File: src/rtl/axi_rd_router_pkg.sv
// ----------------------------------------------------------------------------
// axi_rd_router_pkg
//   Shared definitions for the AXI read-address router. It holds the R
//   response codes, the default-slave FSM state type, and a helper that sizes
//   the target index. The index must cover every mapped slave plus the
//   internal default slave.
// ----------------------------------------------------------------------------
package axi_rd_router_pkg;

  localparam logic [1:0] RESP_OKAY   = 2'b00;
  localparam logic [1:0] RESP_DECERR = 2'b11;

  typedef enum logic {
    DEF_IDLE = 1'b0,
    DEF_RESP = 1'b1
  } def_state_e;

  // Width of an index able to name NUM_SLAVES mapped slaves plus the default.
  function automatic int tgt_idx_w(input int num_slaves);
    return (num_slaves < 1) ? 1 : $clog2(num_slaves + 1);
  endfunction

endpackage

File: src/rtl/axi_default_rd_slave.sv
// ----------------------------------------------------------------------------
// axi_default_rd_slave
//   Completes reads to unmapped addresses with a DECERR burst of ARLEN+1
//   beats. It holds one burst at a time.
//   clk, rst    : clock, asynchronous active-high reset
//   ar_hs_i     : AR handshake addressed to this slave
//   arid_i      : ARID captured at the handshake
//   arlen_i     : ARLEN captured at the handshake
//   rready_i    : master RREADY, already gated by the router
//   idle_o      : high when a new burst can be accepted
//   rvalid_o, rid_o, rresp_o, rlast_o : R channel toward the router mux
// ----------------------------------------------------------------------------
module axi_default_rd_slave
  import axi_rd_router_pkg::*;
#(
  parameter int ID_W  = 8,
  parameter int LEN_W = 4
) (
  input  logic            clk,
  input  logic            rst,
  input  logic            ar_hs_i,
  input  logic [ID_W-1:0] arid_i,
  input  logic [LEN_W-1:0] arlen_i,
  input  logic            rready_i,
  output logic            idle_o,
  output logic            rvalid_o,
  output logic [ID_W-1:0] rid_o,
  output logic [1:0]      rresp_o,
  output logic            rlast_o
);

  // Beat count is one wider than ARLEN so that ARLEN+1 never wraps.
  localparam int REM_W = LEN_W + 1;

  def_state_e       state_q, state_d;
  logic [REM_W-1:0] rem_q, rem_d;
  logic [ID_W-1:0]  id_q, id_d;

  always_ff @(posedge clk or posedge rst) begin
    if (rst) begin
      state_q <= DEF_IDLE;
      rem_q   <= '0;
      id_q    <= '0;
    end else begin
      // NOTE: registers take <= so every flop samples pre-edge values; '=' here would chain updates within one edge.
      state_q <= state_d;
      rem_q   <= rem_d;
      id_q    <= id_d;
    end
  end

  always_comb begin
    // NOTE: every comb output is defaulted first so no path leaves it unassigned, which would infer a latch.
    state_d = state_q;
    rem_d   = rem_q;
    id_d    = id_q;
    unique case (state_q)
      DEF_IDLE: begin
        if (ar_hs_i) begin
          id_d    = arid_i;
          rem_d   = REM_W'(arlen_i) + REM_W'(1);
          state_d = DEF_RESP;
        end
      end
      DEF_RESP: begin
        if (rready_i) begin
          rem_d = rem_q - REM_W'(1);
          if (rem_q == REM_W'(1)) state_d = DEF_IDLE;
        end
      end
      default: state_d = DEF_IDLE;
    endcase
  end

  assign idle_o   = (state_q == DEF_IDLE);
  assign rvalid_o = (state_q == DEF_RESP);
  assign rid_o    = id_q;
  assign rresp_o  = rvalid_o ? RESP_DECERR : RESP_OKAY;
  assign rlast_o  = rvalid_o && (rem_q == REM_W'(1));

endmodule

File: src/rtl/axi_rd_addr_router.sv
// ----------------------------------------------------------------------------
// axi_rd_addr_router
//   Read-path router between one AXI master and NUM_SLAVES slaves. It also
//   contains an internal default slave that answers unmapped addresses with
//   DECERR. ARADDR[SEL_MSB:SEL_LSB] selects the slave. A new AR goes out only
//   when nothing is outstanding, or when it targets the same mapped slave as
//   the bursts already in flight. As a result, R beats always return in order
//   from a single source.
//   ACLK, ARESET              : clock, asynchronous active-high reset
//   ARADDR/ARID/ARLEN/ARVALID : master AR request (broadcast to slaves)
//   ARREADY                   : master AR ready
//   ARVALID_S / ARREADY_S     : per-slave AR handshake
//   RID_S/RDATA_S/RRESP_S     : packed slave R fields, slave k at slice k
//   RLAST_S/RVALID_S/RREADY_S : per-slave R control
//   RID/RDATA/RRESP/RLAST/RVALID/RREADY : master R channel
// ----------------------------------------------------------------------------
module axi_rd_addr_router
  import axi_rd_router_pkg::*;
#(
  parameter int NUM_SLAVES = 2,
  parameter int ADDR_W     = 32,
  parameter int ID_W       = 8,
  parameter int DATA_W     = 32,
  parameter int LEN_W      = 4,
  parameter int SEL_MSB    = 31,
  parameter int SEL_LSB    = 16,
  parameter int MAX_OUTST  = 4
) (
  input  logic                         ACLK,
  input  logic                         ARESET,
  input  logic [ADDR_W-1:0]            ARADDR,
  input  logic [ID_W-1:0]              ARID,
  input  logic [LEN_W-1:0]             ARLEN,
  input  logic                         ARVALID,
  output logic                         ARREADY,
  output logic [NUM_SLAVES-1:0]        ARVALID_S,
  input  logic [NUM_SLAVES-1:0]        ARREADY_S,
  input  logic [NUM_SLAVES*ID_W-1:0]   RID_S,
  input  logic [NUM_SLAVES*DATA_W-1:0] RDATA_S,
  input  logic [NUM_SLAVES*2-1:0]      RRESP_S,
  input  logic [NUM_SLAVES-1:0]        RLAST_S,
  input  logic [NUM_SLAVES-1:0]        RVALID_S,
  output logic [NUM_SLAVES-1:0]        RREADY_S,
  output logic [ID_W-1:0]              RID,
  output logic [DATA_W-1:0]            RDATA,
  output logic [1:0]                   RRESP,
  output logic                         RLAST,
  output logic                         RVALID,
  input  logic                         RREADY
);

  localparam int               TGT_W   = tgt_idx_w(NUM_SLAVES);
  localparam int               CNT_W   = $clog2(MAX_OUTST + 1);
  localparam int               SEL_W   = SEL_MSB - SEL_LSB + 1;
  localparam logic [TGT_W-1:0] DEF_IDX = TGT_W'(NUM_SLAVES);
  localparam logic [CNT_W-1:0] CNT_MAX = CNT_W'(MAX_OUTST);

  logic [SEL_W-1:0] sel;
  logic [TGT_W-1:0] target;
  logic [TGT_W-1:0] tgt_q, tgt_d;
  logic [CNT_W-1:0] cnt_q, cnt_d;
  logic             busy, allow, slave_rdy, ar_hs, r_done;
  logic             def_idle, def_rvalid, def_rlast, def_rready;
  logic [ID_W-1:0]  def_rid;
  logic [1:0]       def_rresp;
  logic             unused_addr_bits;

  // Only the select field matters for routing; the whole bus is reduced here
  // so the bits outside it are visibly consumed.
  assign unused_addr_bits = ^ARADDR;

  assign sel    = ARADDR[SEL_MSB:SEL_LSB];
  assign target = (sel < SEL_W'(NUM_SLAVES)) ? TGT_W'(sel) : DEF_IDX;
  assign busy   = (cnt_q != '0);
  // The default slave is excluded from the same-target clause.
  // It therefore only accepts when the router is completely empty.
  assign allow  = !busy || ((tgt_q == target) && (target != DEF_IDX) && (cnt_q < CNT_MAX));

  always_comb begin
    slave_rdy = 1'b0;
    ARVALID_S = '0;
    for (int k = 0; k < NUM_SLAVES; k++) begin
      if (target == TGT_W'(k)) begin
        slave_rdy    = ARREADY_S[k];
        ARVALID_S[k] = !ARESET && ARVALID && allow;
      end
    end
  end

  // ARESET masks ARREADY because allow is trivially true while cnt_q is held at 0.
  assign ARREADY = !ARESET && allow && ((target == DEF_IDX) ? def_idle : slave_rdy);
  assign ar_hs   = ARVALID && ARREADY;
  assign r_done  = RVALID && RREADY && RLAST;

  // R mux: only the slave that owns the outstanding bursts is visible.
  // Any other slave's beats wait with RREADY_S low.
  always_comb begin
    RVALID     = 1'b0;
    RID        = '0;
    RDATA      = '0;
    RRESP      = RESP_OKAY;
    RLAST      = 1'b0;
    RREADY_S   = '0;
    def_rready = 1'b0;
    if (busy && !ARESET) begin
      if (tgt_q == DEF_IDX) begin
        RVALID     = def_rvalid;
        RID        = def_rid;
        RRESP      = def_rresp;
        RLAST      = def_rlast;
        def_rready = RREADY;
      end else begin
        for (int k = 0; k < NUM_SLAVES; k++) begin
          if (tgt_q == TGT_W'(k)) begin
            RVALID      = RVALID_S[k];
            RID         = RID_S[k*ID_W +: ID_W];
            RDATA       = RDATA_S[k*DATA_W +: DATA_W];
            RRESP       = RRESP_S[k*2 +: 2];
            RLAST       = RLAST_S[k];
            RREADY_S[k] = RREADY;
          end
        end
      end
    end
  end

  always_comb begin
    tgt_d = tgt_q;
    cnt_d = cnt_q;
    if (ar_hs) tgt_d = target;
    unique case ({ar_hs, r_done})
      2'b10:   cnt_d = cnt_q + CNT_W'(1);
      2'b01:   cnt_d = cnt_q - CNT_W'(1);
      default: cnt_d = cnt_q;
    endcase
  end

  always_ff @(posedge ACLK or posedge ARESET) begin
    if (ARESET) begin
      tgt_q <= '0;
      cnt_q <= '0;
    end else begin
      tgt_q <= tgt_d;
      cnt_q <= cnt_d;
    end
  end

  axi_default_rd_slave #(
    .ID_W  (ID_W),
    .LEN_W (LEN_W)
  ) u_def_slave (
    .clk      (ACLK),
    .rst      (ARESET),
    .ar_hs_i  (ar_hs && (target == DEF_IDX)),
    .arid_i   (ARID),
    .arlen_i  (ARLEN),
    .rready_i (def_rready),
    .idle_o   (def_idle),
    .rvalid_o (def_rvalid),
    .rid_o    (def_rid),
    .rresp_o  (def_rresp),
    .rlast_o  (def_rlast)
  );

endmodule

File: config.mk
export PLATFORM = ihp-sg13g2
export DESIGN_NAME = axi_rd_addr_router
export DESIGN_NICKNAME = d
export VERILOG_FILES = /design/src/rtl/axi_rd_router_pkg.sv /design/src/rtl/axi_default_rd_slave.sv /design/src/rtl/axi_rd_addr_router.sv
export SDC_FILE = /design/constraint.sdc
export NUM_CORES = 1
export LEC_CHECK = 0
export BUFFER_PORTS_ARGS = -buffer_cell sg13g2_buf_2
export CAP_MARGIN = 20
export CORE_ASPECT_RATIO = 0.8
export CORE_MARGIN = 22
export CORE_UTILIZATION = 42
export CTS_BUF_LIST = sg13g2_buf_8 sg13g2_buf_16
export CTS_CLUSTER_SIZE = 8
export DETAILED_ROUTE_END_ITERATION = 12
export HOLD_SLACK_MARGIN = 0.15
export PLACE_DENSITY = 0.87
export SETUP_SLACK_MARGIN = 0.2
export SYNTH_ARGS = -nofsm -noshare
export SYNTH_HDL_FRONTEND = slang
export SYNTH_SLANG_ARGS = --single-unit
File: constraint.sdc
create_clock -name ACLK -period 2 [get_ports ACLK]
set_input_delay 0.5 -clock ACLK [delete_from_list [all_inputs] [get_ports ACLK]]
set_output_delay 0.5 -clock ACLK [all_outputs]
set_load 0.005 [all_outputs]
==> results.txt <==
Final WS setup: 0.249 ns
Tapcells: 0
Synth warn: 1
Period utilization: 87.5%
Mapped Area: 3450 um^2
Max Cap Viol: 0
Filler instances: 442
Final design utilization: 65.2%
CP arrival: 1.25 ns
CTS max path bufs: 2
I/O pins: 187
Status: finished clean
Drc violations: 0
Final WL: 12200 um
Worst r2r path cells: 8
Yosys reg bits: 19
Hold depth: 2
Hold Vio Cnt, Final: 0
Synth cell count leaders: 45 x nor2_1, 38 x a21oi_1, 38 x nor2b_1, 22 x mux2_1, 19 x dfrbpq_1
Post-layout min period: 1.75 ns
Top-count cell post-synth: nor2_1
Gpl congestion: 0.604
Area added between synthesis and finish: 51.7%
Worst-skew pair later-pin latency: 0.14 ns
Routed Antenna Nets: 0
Crit-path slowest cell: nand4_1
Main synth FF type: dfrbpq_1
Initial antenna violation count: 0
Initial core utilization: 43.0%
Nets: 606
Routed vias/inst: 5.40
Synth Instances: 274
Clock tree root buffer cell: buf_8
TritonCTS Sinks: 19
First-pass GRT wire length: 17500 um
1st-iter DRT viols: 80
Post-DP Area: 5060 um^2
Slowest cell delay on critical path: 0.16 ns
Pre-Repair DR Iteration Count: 4
HP Class: flop to flop
Worst Setup Start Kind: primary input
R2R setup slack: 0.52 ns
H-tree depth: 2
Worst vdd ir: 2.97 mV
Max-fanout violation count: 0
P_leak: 0.209 uW
Critical path's top delay family: simple AND/OR/NAND/NOR gates
Placed wire-length estimate: 10700 um
Core footprint: 8040 um^2
Crit path buf inv count: 2
CTS tree: done
Clk pin slew, worst setup/hold paths: 0.03 ns
Synth cell types: 27
Cell taking the most area after synthesis: dfrbpq_1
Vias in the first global route: 2434
# setup viols final: 0
Most area-consuming cells after synthesis: dfrbpq_1 27%, mux2_1 12%, a21oi_1 10%
CP Cell Sequence: buf_2 > nor4_2 > nand4_1 > nor2b_1 > a22oi_1 > nor2b_1 > buf_2
RR Startpoint: tgt_q[0]$_DFFE_PP0P_
Post-Syn Area per Cell: 12.6 um^2
Seq/Total Area, Yosys: 26.9%
Max_slew headroom: 88.8%
Via count: 2521
Placement Setup Slack: 0.135 ns
Die ar.: 18200 um^2
Pwr Density: 287 nW/um^2
WS Path Type: primary input to output port
Worst endpoint required time: 1.50 ns
Final Instance Area: 5240 um^2
Mapped Nets: 412
GRT Residual Overflow: 0
Share of layout cells above drive strength 1: 39.8%
Cell row count: 21
Pin count of the biggest net entering global routing: 9
RSZ-0062 raised after global routing: true
Min-Delay Endpoint: u_def_slave.rem_q[4]$_DFFE_PP0P_
GRT Total Usage: 8.69%
Clock skew: 0.00227 ns
Average wire per standard cell: 26.1 um
Fin Hold WS: 0.313 ns
TritonCTS buffer count: 5
HP Start: u_def_slave.rem_q[4]$_DFFE_PP0P_
Slew Viols, Final: 0
Die H: 125 um
Crit-path max FO: 3
R2R Path End: u_def_slave.rem_q[3]$_DFFE_PP0P_
Die X-Extent: 145 um
Input/output buffers: 170
N_diodes: 0
TNS Setup: 0 ns
Crit path capture type: output port
Worst-margin pin slew: 0.282 ns
Fmax: 571 MHz
Yosys top cell area share: 26.9%
## sequential cells by signal (all words and copies together) (netlist names)
register              flops
u_def_slave.rvalid_o      1
cnt_q                     3
u_def_slave.rem_q         5
tgt_q                     2
u_def_slave.rid_o         8
## cells by family after synthesis
family	Yosys count	share of synthesized area, %
simple gates	137	34.8
compound gates	66	18.8
buf+inv	24	5.31
mux	22	11.6
flops	19	26.9
xor+xnor	6	2.52
## layout make-up
| class | instances | area [um^2] | share of cell area (%) |
|---|---|---|---|
| Clock buffer | 5 | 118 | 2.25 |
| Clock inverter | 1 | 5.44 | 0.104 |
| Inverter | 6 | 32.7 | 0.623 |
| Multi-Input combinational cell | 231 | 2340 | 44.7 |
| Sequential cell | 19 | 931 | 17.8 |
| Timing Repair Buffer | 205 | 1810 | 34.6 |
## per-stage QoR
step	total power, uW	std cells
after detailed placement	1210	456
final	1500	467
after global placement	1180	456
after CTS	1510	465
after global routing	1580	467
after floorplan	974	274
## placed cells by master, fill, tap and decap left out, types with 7 or more instances in the layout
master / Yosys / routed
buf_1: 15 / 29
nor2b_1: 38 / 38
nand2b_1: 7 / 7
nor2_1: 45 / 45
inv_1: 6 / 7
buf_2: 2 / 175
dfrbpq_1: 19 / 19
nor3_1: 12 / 12
nand2_1: 12 / 12
or2_1: 8 / 7
mux2_1: 22 / 22
a22oi_1: 8 / 8
o21ai_1: 11 / 11
a21oi_1: 38 / 38
## where the power goes
part / switching [uW] / internal [uW]
Combinational: 224 / 270
Clock: 104 / 185
Sequential: 62.4 / 658
Total: 390 / 1110
## tightest hold or removal path, delay by kind of cell (launching register included)
| kind | cells | cell delay (ns) |
|---|---|---|
| AO/OA/AOI/OAI | 2 | 0.09 |
| flip-flops | 1 | 0.18 |
## what timing repair did
item                                    4_1_cts  5_1_grt
setup buffers                                 3        2
pin swaps                                     0        2
hold buffers                                  0        0
gates resized for setup                       1        7
endpoints found under the setup margin       25       34
## layer usage
layer | track usage, % | vias up | wire length, um
Metal2 | 23.2 | 1133 | 6970
Metal4 | 0 | 0 | 158
Metal3 | 12.9 | 42 | 5050
Metal5 | 0 | - | 0
Metal1 | - | 1346 | -
## how the worst max path moves through the flow
stage / from / endpoint / slack (ns) / cells past startpoint
2_1_floorplan: ARADDR[22] / ARREADY / 0.36 / 5
3_3_place_gp: ARESET / RDATA[23] / 0.13 / 6
3_5_place_dp: ARESET / RDATA[23] / 0.14 / 6
4_1_cts: ARESET / RREADY_S[1] / 0.21 / 7
5_1_grt: tgt_q[0]$_DFFE_PP0P_ / RDATA[12] / 0.17 / 7
6_report: ARADDR[25] / ARREADY / 0.25 / 7
Note: power is estimated with default switching activity, not from simulation.
